`src/rtl/hack_pkg.sv`:
```
// Shared definitions for the Hack CPU control unit: default widths, controller
// states, instruction-type encoding and the jump condition decode.
package hack_pkg;

    localparam int unsigned DW_DEF = 16;
    localparam int unsigned AW_DEF = 15;

    typedef enum logic [1:0] {
        IDLE,
        FETCH,
        DECODE,
        EXEC
    } state_t;

    localparam logic A_INSTR = 1'b0;
    localparam logic C_INSTR = 1'b1;

    // j = {j1,j2,j3}: jump on negative, zero, positive result respectively.
    function automatic logic jump_taken(input logic [2:0] j, input logic zr, input logic ng);
        return (j[2] & ng) | (j[1] & zr) | (j[0] & ~ng & ~zr);
    endfunction

endpackage

```
`src/rtl/hack_pc.sv`:
```
// Hack program counter: async-reset register with jump load and wrapping increment.
module hack_pc
    import hack_pkg::*;
#(
    parameter int unsigned AW = AW_DEF
) (
    input  logic          clk,
    input  logic          rst,
    input  logic          i_load,
    input  logic [AW-1:0] i_target,
    input  logic          i_inc,
    output logic [AW-1:0] o_pc
);

    logic [AW-1:0] r_pc;

    // Load wins over increment; increment wraps naturally at 2^AW.
    always_ff @(posedge clk or posedge rst) begin
        if (rst) begin
            r_pc <= '0;
        end else if (i_load) begin
            r_pc <= i_target;
        end else if (i_inc) begin
            r_pc <= r_pc + AW'(1);
        end
    end

    assign o_pc = r_pc;

endmodule

```
`src/rtl/hack_ctrl.sv`:
```
// Multi-cycle Hack CPU controller: fetch/decode/execute sequencing, instruction
// register, register load strobes, data-memory write handshake and next-PC.
module hack_ctrl
    import hack_pkg::*;
#(
    parameter int unsigned DW = DW_DEF,
    parameter int unsigned AW = AW_DEF
) (
    input  logic          clk,
    input  logic          rst,
    input  logic          run_en,
    output logic          instr_req,
    output logic [AW-1:0] pc,
    input  logic [DW-1:0] instr_rdata,
    input  logic          instr_rvalid,
    output logic [DW-1:0] ir,
    input  logic          instr_type,
    input  logic [2:0]    cmd_d,
    input  logic [2:0]    cmd_j,
    input  logic          alu_zr,
    input  logic          alu_ng,
    input  logic [AW-1:0] a_reg,
    output logic          a_load,
    output logic          a_sel,
    output logic          d_load,
    output logic          m_we,
    input  logic          m_ack,
    output logic          instr_done
);

    state_t        r_state;
    state_t        w_next;
    logic [DW-1:0] r_ir;
    logic          w_is_c;
    logic          w_wr_wait;
    logic          w_retire;
    logic          w_jump;
    logic          w_pc_load;
    logic          w_pc_inc;

    always_ff @(posedge clk or posedge rst) begin
        if (rst) begin
            r_state <= IDLE;
        end else begin
            r_state <= w_next;
        end
    end

    always_ff @(posedge clk or posedge rst) begin
        if (rst) begin
            r_ir <= '0;
        end else if (r_state == FETCH && instr_rvalid) begin
            r_ir <= instr_rdata;
        end
    end

    assign w_is_c    = (instr_type == C_INSTR);
    assign w_wr_wait = cmd_d[0] & ~m_ack;

    always_comb begin
        w_next    = r_state;
        instr_req = 1'b0;
        a_load    = 1'b0;
        a_sel     = 1'b0;
        d_load    = 1'b0;
        m_we      = 1'b0;
        w_retire  = 1'b0;
        case (r_state)
            IDLE: begin
                if (run_en) begin
                    w_next = FETCH;
                end
            end
            FETCH: begin
                instr_req = 1'b1;
                if (instr_rvalid) begin
                    w_next = DECODE;
                end
            end
            DECODE: begin
                w_next = EXEC;
            end
            EXEC: begin
                if (!w_is_c) begin
                    a_load   = 1'b1;
                    w_retire = 1'b1;
                end else begin
                    // A/D loads are held back until the write is acked so M
                    // is written at the pre-update A address.
                    a_sel    = 1'b1;
                    m_we     = cmd_d[0];
                    a_load   = cmd_d[2] & ~w_wr_wait;
                    d_load   = cmd_d[1] & ~w_wr_wait;
                    w_retire = ~w_wr_wait;
                end
                if (w_retire) begin
                    w_next = run_en ? FETCH : IDLE;
                end
            end
            default: begin
                w_next = IDLE;
            end
        endcase
    end

    assign w_jump     = w_retire & w_is_c & jump_taken(cmd_j, alu_zr, alu_ng);
    assign w_pc_load  = w_jump;
    assign w_pc_inc   = w_retire & ~w_jump;
    assign instr_done = w_retire;
    assign ir         = r_ir;

    hack_pc #(
        .AW(AW)
    ) u_pc (
        .clk      (clk),
        .rst      (rst),
        .i_load   (w_pc_load),
        .i_target (a_reg),
        .i_inc    (w_pc_inc),
        .o_pc     (pc)
    );

endmodule

```
`config.mk`:
```
export PLATFORM = asap7
export DESIGN_NAME = hack_ctrl
export DESIGN_NICKNAME = d
export VERILOG_FILES = /design/src/rtl/hack_pkg.sv /design/src/rtl/hack_pc.sv /design/src/rtl/hack_ctrl.sv
export SDC_FILE = /design/constraint.sdc
export NUM_CORES = 1
export LEC_CHECK = 0
export ABC_CLOCK_PERIOD_IN_PS = 360
export BUFFER_PORTS_ARGS = -buffer_cell BUFx2_ASAP7_75t_R
export CAP_MARGIN = 20
export CORE_UTILIZATION = 51
export CORNER = TC
export CTS_CLUSTER_SIZE = 40
export DETAILED_ROUTE_END_ITERATION = 7
export PLACE_DENSITY = 0.84
export SYNTH_ARGS = -nofsm -noshare
export SYNTH_HDL_FRONTEND = slang
export SYNTH_SLANG_ARGS = --single-unit
```
`constraint.sdc`:
```
# times in ps, capacitances in fF
create_clock -name clk -period 360 [get_ports clk]
set_input_delay 54 -clock clk [delete_from_list [all_inputs] [get_ports clk]]
set_output_delay 54 -clock clk [all_outputs]
set_load 10 [all_outputs]
```
# Yosys cells after proc, flatten, opt, wreduce, memory -nomap -nowiden
# Cells that the tools add are included.
word_totals:
  regBits: 33
  input_bits: 45
  out_inout_bits: 37
  wordCells: 50
classes:
  addsub: 1
  eq_ne: 6
  n_mux: 19
  bitwise: 17
  reduce_logical: 4
op_table:
  columns: ["op", "count"]
  rows:
  - ["two-way mux 15 bit", 2]
  - ["adder 15 x 1 -> 15 bit (second input constant)", 1]
  - ["two-way mux 1 bit", 13]
  - ["AND 1 bit", 10]
  - ["one-hot mux 2 bit (4 select lines)", 1]
  - ["two-way mux 2 bit", 3]
  - ["!= test 2 bit (second input constant)", 3]
  - ["NOT 1 bit", 5]
  - ["== test 2 bit (second input constant)", 2]
  - ["AND reduction 3 bit", 1]
  - ["== test 2 x 1 -> 1 bit (second input constant)", 1]
  - ["zero test 2 bit", 1]
  - ["OR 1 bit", 2]
  - ["nonzero test 2 bit", 1]
  - ["logical AND 1 bit", 1]

# Depth between registers and ports, before layout
# Gate-level depths: netlist of the first run.
logic_depth:
  depth_word: 12
  ltp_mapped: 8
  mapped_depth_nobuf: 7

# Cells and area by module
# Synthesis of the first run repeated with hierarchy kept, for this count alone.
hier_totals:
  hier_cells: 219
  area_unflattened_um2: 28.970
modules_own_cells:
  columns: ["mod", "n_inst", "cells_per_inst", "area_per_inst_um2", "seq_area_each_um2"]
  rows:
  - ["hack_ctrl", 1, 120, 15.353, 6.823]
  - ["hack_pc", 1, 99, 13.618, 5.686]

# Least setup slack after synthesis of the first run
# Ideal clock, no wire load.
synth_timing:
  path_type: "register -> output"
  startpoint: "register r_state[1]"
  endpoint: "output port a_load"
  arrival_time_ps: 290.4
  t_required_ps: 306.0
  slack_ps: 15.6
  path_stages_with_launch: 7
  n_path_buf: 2
  path_cell_list: "DFFASRHQNx1 -> OR2x2 -> OR2x2 -> BUFx2 -> INVx1 -> BUFx2 -> OA21x2"
synth_via:
  elab_chain_cells: 2
synth_lines:
  columns: ["element", "line", "text"]
  rows:
  - ["start: declaration", "hack_ctrl.sv:31", "state_t r_state;"]
  - ["start signal: assignment", "hack_ctrl.sv:45", "r_state <= w_next;"]
  - ["== test 2 bit", "hack_ctrl.sv:68", "case (r_state)"]
  - ["two-way mux 1 bit", "hack_ctrl.sv:68", null]
  - ["end: declaration", "hack_ctrl.sv:23", "output logic a_load,"]
# No other way between the ends.

# Worst setup path after layout of the first run
# Same ends and word-level chain as after synthesis.

==> flow_summary_export.csv, run 1 <==
group,metric,value,unit
outcome,status,"completed",
cells_and_area,num-nets-final,375,
floorplanning,die_h,9.45,um
critical_path,worstPathRequired,306,ps
global_route,grt_max_degree,20,
clocking,cts_tree,"built",
detailed_routing,drc,0,
power_and_ir_drop,power,806,uW
detailed_routing,antenna_left,0,
global_route,grt_pass1_wl,995,um
clocking,clock-root-buffer,"BUFx2",
sta,fin_ws,13.0,ps
sta,slew_headroom,0.554,
clocking,insertion_delay,53,ps
detailed_routing,viasPerCell,6.35,
cells_and_area,final_cells,385,
detailed_routing,wirelength,627,um
worst_hold_path,worst_hold_path_type,"primary input to flip-flop",
cells_and_area,fill_cells,303,
placed_design,dp_hpwl,482,um
power_and_ir_drop,power_leakage,26.0,nW
sta,skew,5.20,ps
synth,synth.area.top_cells,"DFFASRHQNx1 (44%), AO21x1 (11%), OA21x2 (6.8%)",
critical_path,crit_path_start_kind,"flip-flop",
synth,yosysWarnings,1,
critical_path,cp-end-kind,"output pin",
placed_design,place_ws,50.1,ps
sta,fin_setup_tns,0,ps
power_and_ir_drop,powerDensity,21400,nW/um^2
critical_path,cpMaxStageDelayCell,"DFFASRHQNx1",
detailed_routing,drt_iter0_markers,57,
power_and_ir_drop,peakVddDrop,3660,uV
floorplanning,start_util,0.525,
cells_and_area,post-route-util,0.697,
synth,ys_ff_latch,33,
job,maxCapViolations,0,
synth,synthCells,216,
global_route,grt_usage,0.0876,
detailed_routing,wl_per_cell,1.63,um
sta,fin_crit_sh,0.964,
synth,ys_types,25,
clocking,numCtsBuffers,5,
synth,ys_seq_area_frac,0.442,
floorplanning,fp.dieW,9.45,um
sta,rsz0062_at_grt,"false",
cells_and_area,drive_gt1_frac,0.396,
clocking,cts_buffer_depth,2,
sta,whs,16.8,ps
synth,async_flop_share,1.00,
clocking,clock-sinks,33,
sta,setup_viol,0,
sta,fin_crit,347,ps
global_route,grt_pass1_vias,2305,
floorplanning,die-area,89.3,sq um
clocking,cts_hold_buf,0,
floorplanning,core_area,53.9,sq um
cells_and_area,area_growth,32.9,%
global_route,grt-ovfl-total,0,
placed_design,gp_congestion,0.539,
cells_and_area,fin_area,37.6,sq um
sta,timing_max_transition_violations_final,0,
synth,netlist.area_leader.share,0.442,
sta,tightestPinTransition,143,ps
critical_path,slowest_delay,83,ps
critical_path,crit_top_cell,"OR2x2",
clocking,cts_setup_buffers,0,
placed_design,placed_area,36.8,sq um
clocking,post_cts_resize_count,0,
sta,hold_viol_final,0,
synth,synth_ff_type,"DFFASRHQNx1",
placed_design,portBuffers,81,
sta,max_freq,2880,MHz
synth,syn_avg_cell_area,0.131,sq um
cells_and_area,antenna_cells,0,
floorplanning,std_cell_rows,27,
clocking,h-tree-depth,2,
detailed_routing,dr.pass1.iters,2,
critical_path,arrival,293,ps
critical_path,crit_chain,"OR2x2 -> OR2x2 -> INVx1 -> OA21x2 -> BUFx2",
critical_path,crit_fanout,8,
critical_path,crit_type,"flip-flop to output pin",
placed_design,dp_cells,377,
detailed_routing,via_count,2446,
clocking,clkTransAtPathRegs,35,ps
synth,syn_area,28.3,sq um
synth,yosys.area.top_type,"DFFASRHQNx1",
floorplanning,io-pin-count,82,
-- registers in the layout, summed over array words and instances, names as in the netlist --
| signal | cells |
|---|---|
| ir | 16 |
| r_state | 2 |
| u_pc.o_pc | 15 |
-- layer usage --
layer	up-vias	global-route usage	wire length, um
M2	1265	0.186	213
M3	188	0.164	283
M7	-	0	0
M6	0	0	0
M4	56	0.0393	83
M5	2	0.0435	47
M1	935	-	-
-- path summary, 6_finish.rpt --
kind / endpoint / from / depth (start not counted) / slack, ps
max: a_load / r_state[1] / 5 / 13
min: ir[13] / instr_rdata[13] / 2 / 17
max reg2reg: u_pc.o_pc[13] / r_state[1] / 5 / 40
min reg2reg: u_pc.o_pc[12] / u_pc.o_pc[12] / 1 / 58
max in group asynchronous: ir[12] / rst / 3 / 238
min in group asynchronous: u_pc.o_pc[1] / rst / 2 / 30
-- cell type report --
| class | count | area (sq um) | area share |
|---|---|---|---|
| Clock inverter | 1 | 0.0875 | 0.00233 |
| Inverter | 40 | 1.75 | 0.0465 |
| Timing Repair Buffer | 86 | 6.34 | 0.169 |
| Clock buffer | 7 | 0.773 | 0.0205 |
| Tap cell | 54 | 1.57 | 0.0419 |
| Tie cell | 33 | 1.44 | 0.0384 |
| Sequential cell | 33 | 12.5 | 0.333 |
| Multi-Input combinational cell | 131 | 13.1 | 0.349 |
-- power breakdown --
group	internal, mW	switching [mW]
registers	0.183	0.0389
logic	0.168	0.338
clock network	0.0386	0.0394
-- cell usage in the layout, fill, tap and decap left out, drive strengths merged --
cell | netlist | final
BUF | 11 | 93
INV | 40 | 41
AO21 | 34 | 34
DFFASRHQN | 33 | 33
TIEHI | 1 | 33
OA21 | 19 | 19
OR3 | 12 | 12
AO22 | 10 | 10
NOR2 | 8 | 8
AND3 | 7 | 7
AO32 | 7 | 7
AND2 | 7 | 7
OR2 | 5 | 5
OR4 | 5 | 5
NAND2 | 4 | 4
AOI21 | 3 | 3
OA211 | 3 | 3
OAI21 | 2 | 2
AOI22 | 2 | 2
AO211 | 1 | 1
AO221 | 1 | 1
OA22 | 1 | 1
-- worst max-delay path: cells and delay by family, from the launching register on --
kind,cells,cell delay (ps)
buf+inv,2,66
compound gates,1,30
simple gates,2,61
flops,1,83
-- cells by family (layout without fill, tap and decap cells) --
kind of cell / count (synthesis) / in the layout / share of synthesized area
AOI/OAI and AO/OA: 83 / 83 / 0.311
and+or+nand+nor: 48 / 48 / 0.153
buffers and inverters: 51 / 134 / 0.0927
other: 1 / 33 / 0.00154
DFF: 33 / 33 / 0.442
-- Yosys cell counts, types with 5 or more instances --
cell type	instances
AND3x1	7
AND2x2	6
AO21x1	34
DFFASRHQNx1	33
NOR2x1	8
BUFx2	10
INVx1	40
OR3x1	12
OA21x2	19
AO32x1	7
OR2x2	5
AO22x1	10
(Power assumes the default switching activity.)
==> inputs of run 2 (changes only) <==
--- a/config.mk
+++ b/config.mk
@@ -6,7 +6,8 @@
 export NUM_CORES = 1
 export LEC_CHECK = 0
-export ABC_CLOCK_PERIOD_IN_PS = 360
+export ABC_CLOCK_PERIOD_IN_PS = 370
 export BUFFER_PORTS_ARGS = -buffer_cell BUFx2_ASAP7_75t_R
 export CAP_MARGIN = 20
+export CORE_MARGIN = 1.5
 export CORE_UTILIZATION = 51
 export CORNER = TC
==> constraint.sdc (replaced) <==
# times in ps, capacitances in fF
create_clock -name clk -period 370 [get_ports clk]
set_input_delay 18.5 -clock clk [delete_from_list [all_inputs] [get_ports clk]]
set_output_delay 18.5 -clock clk [all_outputs]
set_load 10 [all_outputs]
==> flow_summary_export.csv, run 2 (synthesis gave the netlist of run 1 again) <==
group,metric,value,unit
sta,setup_viol,0,
worst_hold_path,worst_hold_path_type,"primary input to flip-flop",
cells_and_area,largest_reg_flops,16,
detailed_routing,drt_iter0_markers,48,
critical_path,reg2reg_depth,5,
global_route,grt_max_degree,20,
detailed_routing,antenna_left,0,
power_and_ir_drop,peakVddDrop,3840,uV
floorplanning,die-area,109,sq um
sta,timing_max_transition_violations_final,0,
power_and_ir_drop,power_leakage,28.4,nW
cells_and_area,final_common_cell,"BUFx2",
detailed_routing,via_count,2634,
global_route,grt_pass1_wl,1130,um
global_route,grt-ovfl-total,0,
job,maxCapViolations,0,
sta,rsz0062_at_grt,"false",
floorplanning,core_area,53.9,sq um
sta,hold_viol_final,0,
critical_path,arrival,332,ps
placed_design,portBuffers,81,
clocking,h-tree-depth,2,
placed_design,gp_congestion,0.536,
placed_design,place_ws,62.1,ps
detailed_routing,dr.pass1.iters,4,
floorplanning,die_h,10.5,um
critical_path,crit_path_start_kind,"flip-flop",
placed_design,dp_cells,374,
detailed_routing,wirelength,723,um
sta,slew_headroom,0.537,
critical_path,crit_top_cell,"OR2x2",
power_and_ir_drop,intPower,382,uW
sta,fin_ws,19.2,ps
power_and_ir_drop,p_clk_frac,0.095,
cells_and_area,drive_gt1_frac,0.459,
critical_path,worstPathRequired,352,ps
clocking,clock-root-buffer,"BUFx2",
cells_and_area,num-nets-final,414,
floorplanning,start_util,0.525,
outcome,status,"completed",
clocking,cts_buffer_depth,2,
cells_and_area,final_cells,424,
floorplanning,io-pin-count,82,
clocking,numCtsBuffers,5,
cells_and_area,antenna_cells,0,
detailed_routing,wl_per_cell,1.71,um
global_route,grt_usage,0.0798,
critical_path,ff2ff_setup_slack,51,ps
placed_design,placed_area,36.5,sq um
sta,fin_crit,351,ps
cells_and_area,fill_cells,289,
sta,tightestPinTransition,148,ps
power_and_ir_drop,power,790,uW
power_and_ir_drop,p_seq_frac,0.274,
critical_path,crit_type,"flip-flop to output pin",
floorplanning,std_cell_rows,27,
critical_path,reg2reg_to,"u_pc.o_pc[13]",
detailed_routing,drc,0,
critical_path,cpMaxStageDelayCell,"DFFASRHQNx1",
cells_and_area,area_growth,42.7,%
global_route,grt_pass1_vias,2443,
worst_hold_path,whs_endpoint,"u_pc.o_pc[7]",
power_and_ir_drop,comb_power_share,0.631,
clocking,insertion_delay,53,ps
critical_path,reg2reg_from,"r_state[1]",
sta,max_freq,2850,MHz
placed_design,dp_hpwl,521,um
clocking,clock-sinks,33,
worst_hold_path,hold_depth,3,
sta,fin_setup_tns,0,ps
critical_path,crit_fanout,17,
worst_hold_path,hp-start,"a_reg[7]",
power_and_ir_drop,swShare,0.517,
detailed_routing,viasPerCell,6.21,
clocking,cts_tree,"built",
critical_path,slowest_delay,83,ps
critical_path,crit_chain,"OR2x2 -> OR2x2 -> INVx1 -> BUFx3 -> BUFx2",
cells_and_area,fin_area,40.4,sq um
cells_and_area,final_cell_mix,"BUFx2 (128), INVx1 (40), AO21x1 (34)",
clocking,cts_setup_buffers,0,
sta,fin_crit_sh,0.948,
clocking,clkTransAtPathRegs,34,ps
floorplanning,fp.dieW,10.5,um
critical_path,cp-end-kind,"output pin",
sta,skew,5.30,ps
power_and_ir_drop,p_sw,409,uW
power_and_ir_drop,powerDensity,19600,nW/um^2
[run 2: cell types whose count changed in the layout (fill, tap and decap cells not counted)]
cell	before	now
BUFx2	86	128
BUFx3	5	2
[run 2: worst max path at each step]
stage                      start       endpoint  slack [ps]
global placement      r_state[1]  u_pc.o_pc[13]          65
detailed placement  u_pc.o_pc[0]  u_pc.o_pc[14]          62
finish                r_state[1]     instr_done          19
CTS                   r_state[1]     instr_done          19
floorplan             r_state[1]         a_load          61
global route          r_state[1]     instr_done           9
[run 2: stage by stage]
step | utilization | hold slack, ps
after floorplan | - | 27.2
after global placement | 0.677 | 45.7
after detailed placement | 0.677 | 45.9
after CTS | 0.739 | 0.166
after global routing | 0.749 | 0.682
final | 0.749 | 3.56
[run 2: final cells by class]
class	count	area [sq um]	share of cell area
multi-input combinational	131	13.1	0.325
sequential	33	12.5	0.310
timing repair buffer	125	9.14	0.226
inverter	40	1.75	0.0433
tap	54	1.57	0.0390
tie	33	1.44	0.0357
clock buffer	7	0.773	0.0191
clock inverter	1	0.0875	0.00216
[run 2: worst max-delay path, delay by kind of cell, from the launching register on]
kind / cells / cell delay, ps
DFF: 1 / 83
and+or+nand+nor: 2 / 80
buffers and inverters: 3 / 113
[run 2: power by group through the flow]
| stage | logic [mW] | clock network [mW] | registers (mW) |
|---|---|---|---|
| 6_report | 0.499 | 0.0752 | 0.217 |
| 5_1_grt | 0.514 | 0.0793 | 0.220 |
| 4_1_cts | 0.497 | 0.0762 | 0.216 |
| 3_5_place_dp | 0.490 | 0 | 0.220 |
| 3_3_place_gp | 0.487 | 0 | 0.218 |
| 2_1_floorplan | 0.408 | 0 | 0.215 |
[run 2: repair_timing]
item,in CTS,in global routing
hold buffers,34,8
endpoints found under the hold margin,39,8
resized for setup,0,0
[run 2: metal layers]
| metal | vias up | wire length [um] | track usage |
|---|---|---|---|
| M1 | 1013 | - | - |
| M5 | 2 | 59 | 0.0415 |
| M6 | 0 | 0 | 0 |
| M2 | 1354 | 236 | 0.161 |
| M3 | 204 | 346 | 0.159 |
| M4 | 61 | 79 | 0.0288 |
| M7 | - | 0 | 0 |
==> inputs of run 3 (changes only) <==
PLACE_DENSITY = default   (was 0.84)
PLACE_DENSITY_LB_ADDON = 0.08   (was default)
==> flow_summary_export.csv, run 3 (synthesis gave the netlist of run 1 again) <==
group,metric,value,unit
critical_path,cp_top_family,"buffers and inverters",
detailed_routing,viasPerCell,6.19,
critical_path,crit_fanout,17,
sta,fin_crit_sh,0.952,
critical_path,arrival,334,ps
cells_and_area,final_cell_mix,"BUFx2 (125), INVx1 (40), AO21x1 (34)",
cells_and_area,area_growth,41.1,%
global_route,grt_max_degree,34,
floorplanning,io-pin-count,82,
sta,hold_viol_final,0,
clocking,h-tree-depth,2,
critical_path,crit_top_cell,"OR2x2",
floorplanning,fp.dieW,10.5,um
sta,slew_headroom,0.623,
cells_and_area,antenna_cells,0,
critical_path,crit_chain,"OR2x2 -> OR2x2 -> INVx1 -> BUFx3 -> BUFx2",
detailed_routing,wl_per_cell,1.67,um
cells_and_area,num-nets-final,410,
critical_path,crit_type,"flip-flop to output pin",
outcome,status,"completed",
placed_design,portBuffers,81,
power_and_ir_drop,peakVddDrop,4110,uV
critical_path,cp_num_buf_inv,3,
clocking,insertion_delay,51,ps
floorplanning,std_cell_rows,27,
critical_path,slowest_delay,83,ps
sta,fin_setup_tns,0,ps
sta,rsz0062_at_grt,"false",
floorplanning,core_area,53.9,sq um
critical_path,cp-end-kind,"output pin",
floorplanning,die-area,109,sq um
sta,fin_ws,17.9,ps
worst_hold_path,worst_hold_path_type,"primary input to flip-flop",
cells_and_area,drive_gt1_frac,0.454,
detailed_routing,wirelength,700,um
job,maxCapViolations,0,
detailed_routing,via_count,2600,
sta,skew,4.00,ps
power_and_ir_drop,power,774,uW
global_route,grt_pass1_wl,1090,um
clocking,clock-root-buffer,"BUFx2",
power_and_ir_drop,power_leakage,27.8,nW
detailed_routing,dr.pass1.iters,2,
clocking,numCtsBuffers,5,
placed_design,place_ws,61.6,ps
clocking,clkTransAtPathRegs,31,ps
sta,max_freq,2840,MHz
floorplanning,die_h,10.5,um
critical_path,crit_path_start_kind,"flip-flop",
cells_and_area,largest_reg_flops,16,
placed_design,gp_congestion,0.547,
sta,tightestPinTransition,121,ps
cells_and_area,final_common_cell,"BUFx2",
critical_path,cpMaxStageDelayCell,"DFFASRHQNx1",
detailed_routing,drt_iter0_markers,30,
global_route,grt_usage,0.0761,
detailed_routing,antenna_left,0,
clocking,cts_tree,"built",
global_route,grt_pass1_vias,2340,
critical_path,worstPathRequired,352,ps
detailed_routing,drc,0,
clocking,cts_buffer_depth,2,
global_route,grt-ovfl-total,0,
cells_and_area,fill_cells,297,
clocking,post_cts_resize_count,0,
power_and_ir_drop,powerDensity,19400,nW/um^2
clocking,clock-sinks,33,
sta,whs,1.53,ps
sta,fin_crit,352,ps
sta,timing_max_transition_violations_final,0,
floorplanning,start_util,0.525,
sta,setup_viol,0,
placed_design,dp_hpwl,506,um
==> run 3: layout make-up <==
type / instances / area [sq um] / share of cell area
Clock buffer: 7 / 0.612 / 0.0153
Clock inverter: 1 / 0.0729 / 0.00182
Inverter: 40 / 1.75 / 0.0438
Multi-Input combinational cell: 131 / 13.1 / 0.329
Sequential cell: 33 / 12.5 / 0.313
Tap cell: 54 / 1.57 / 0.0394
Tie cell: 33 / 1.44 / 0.0361
Timing Repair Buffer: 121 / 8.85 / 0.222
==> run 3: power by group <==
group	switching (mW)	total, mW	internal [mW]
sequential	0.0375	0.216	0.179
combinational	0.331	0.496	0.165
clock	0.0356	0.0621	0.0265
total	0.404	0.774	0.370
==> run 3: path summary, 6_finish.rpt <==
path | from | to | slack (ps) | cells past startpoint
setup / recovery | r_state[1] | instr_done | 18 | 5
hold / removal | a_reg[6] | u_pc.o_pc[6] | 2 | 3
setup reg to reg | r_state[1] | u_pc.o_pc[13] | 55 | 5
hold reg to reg | u_pc.o_pc[12] | u_pc.o_pc[12] | 59 | 1
max in group asynchronous | rst | u_pc.o_pc[7] | 323 | 4
min in group asynchronous | rst | ir[15] | 14 | 4
==> run 3: worst register-to-register path: cells and delay by family, from the launching register on <==
kind / cells / stage delay, ps
flops: 1 / 82
compound gates: 2 / 82
simple gates: 3 / 136
==> run 3: routing by layer <==
metal | global-route usage | wire length [um] | vias up
M2 | 0.164 | 244 | 1356
M3 | 0.144 | 331 | 185
M4 | 0.0350 | 83 | 54
M7 | 0 | 0 | -
M6 | 0 | 0 | 0
M1 | - | - | 1005
M5 | 0.0313 | 41 | 0
==> run 3: metrics by stage <==
stage | cells | util | cell area, sq um
2_1_floorplan | 248 | - | 29.7
3_3_place_gp | 374 | 0.677 | 36.5
3_5_place_dp | 374 | 0.677 | 36.5
4_1_cts | 408 | 0.725 | 39.1
5_1_grt | 420 | 0.741 | 39.9
6_report | 420 | 0.741 | 39.9
==> run 3: repair_timing <==
action | 4_1_cts | 5_1_grt
hold endpoints to repair | 35 | 12
hold buffers | 26 | 12
setup buffers | 0 | 0
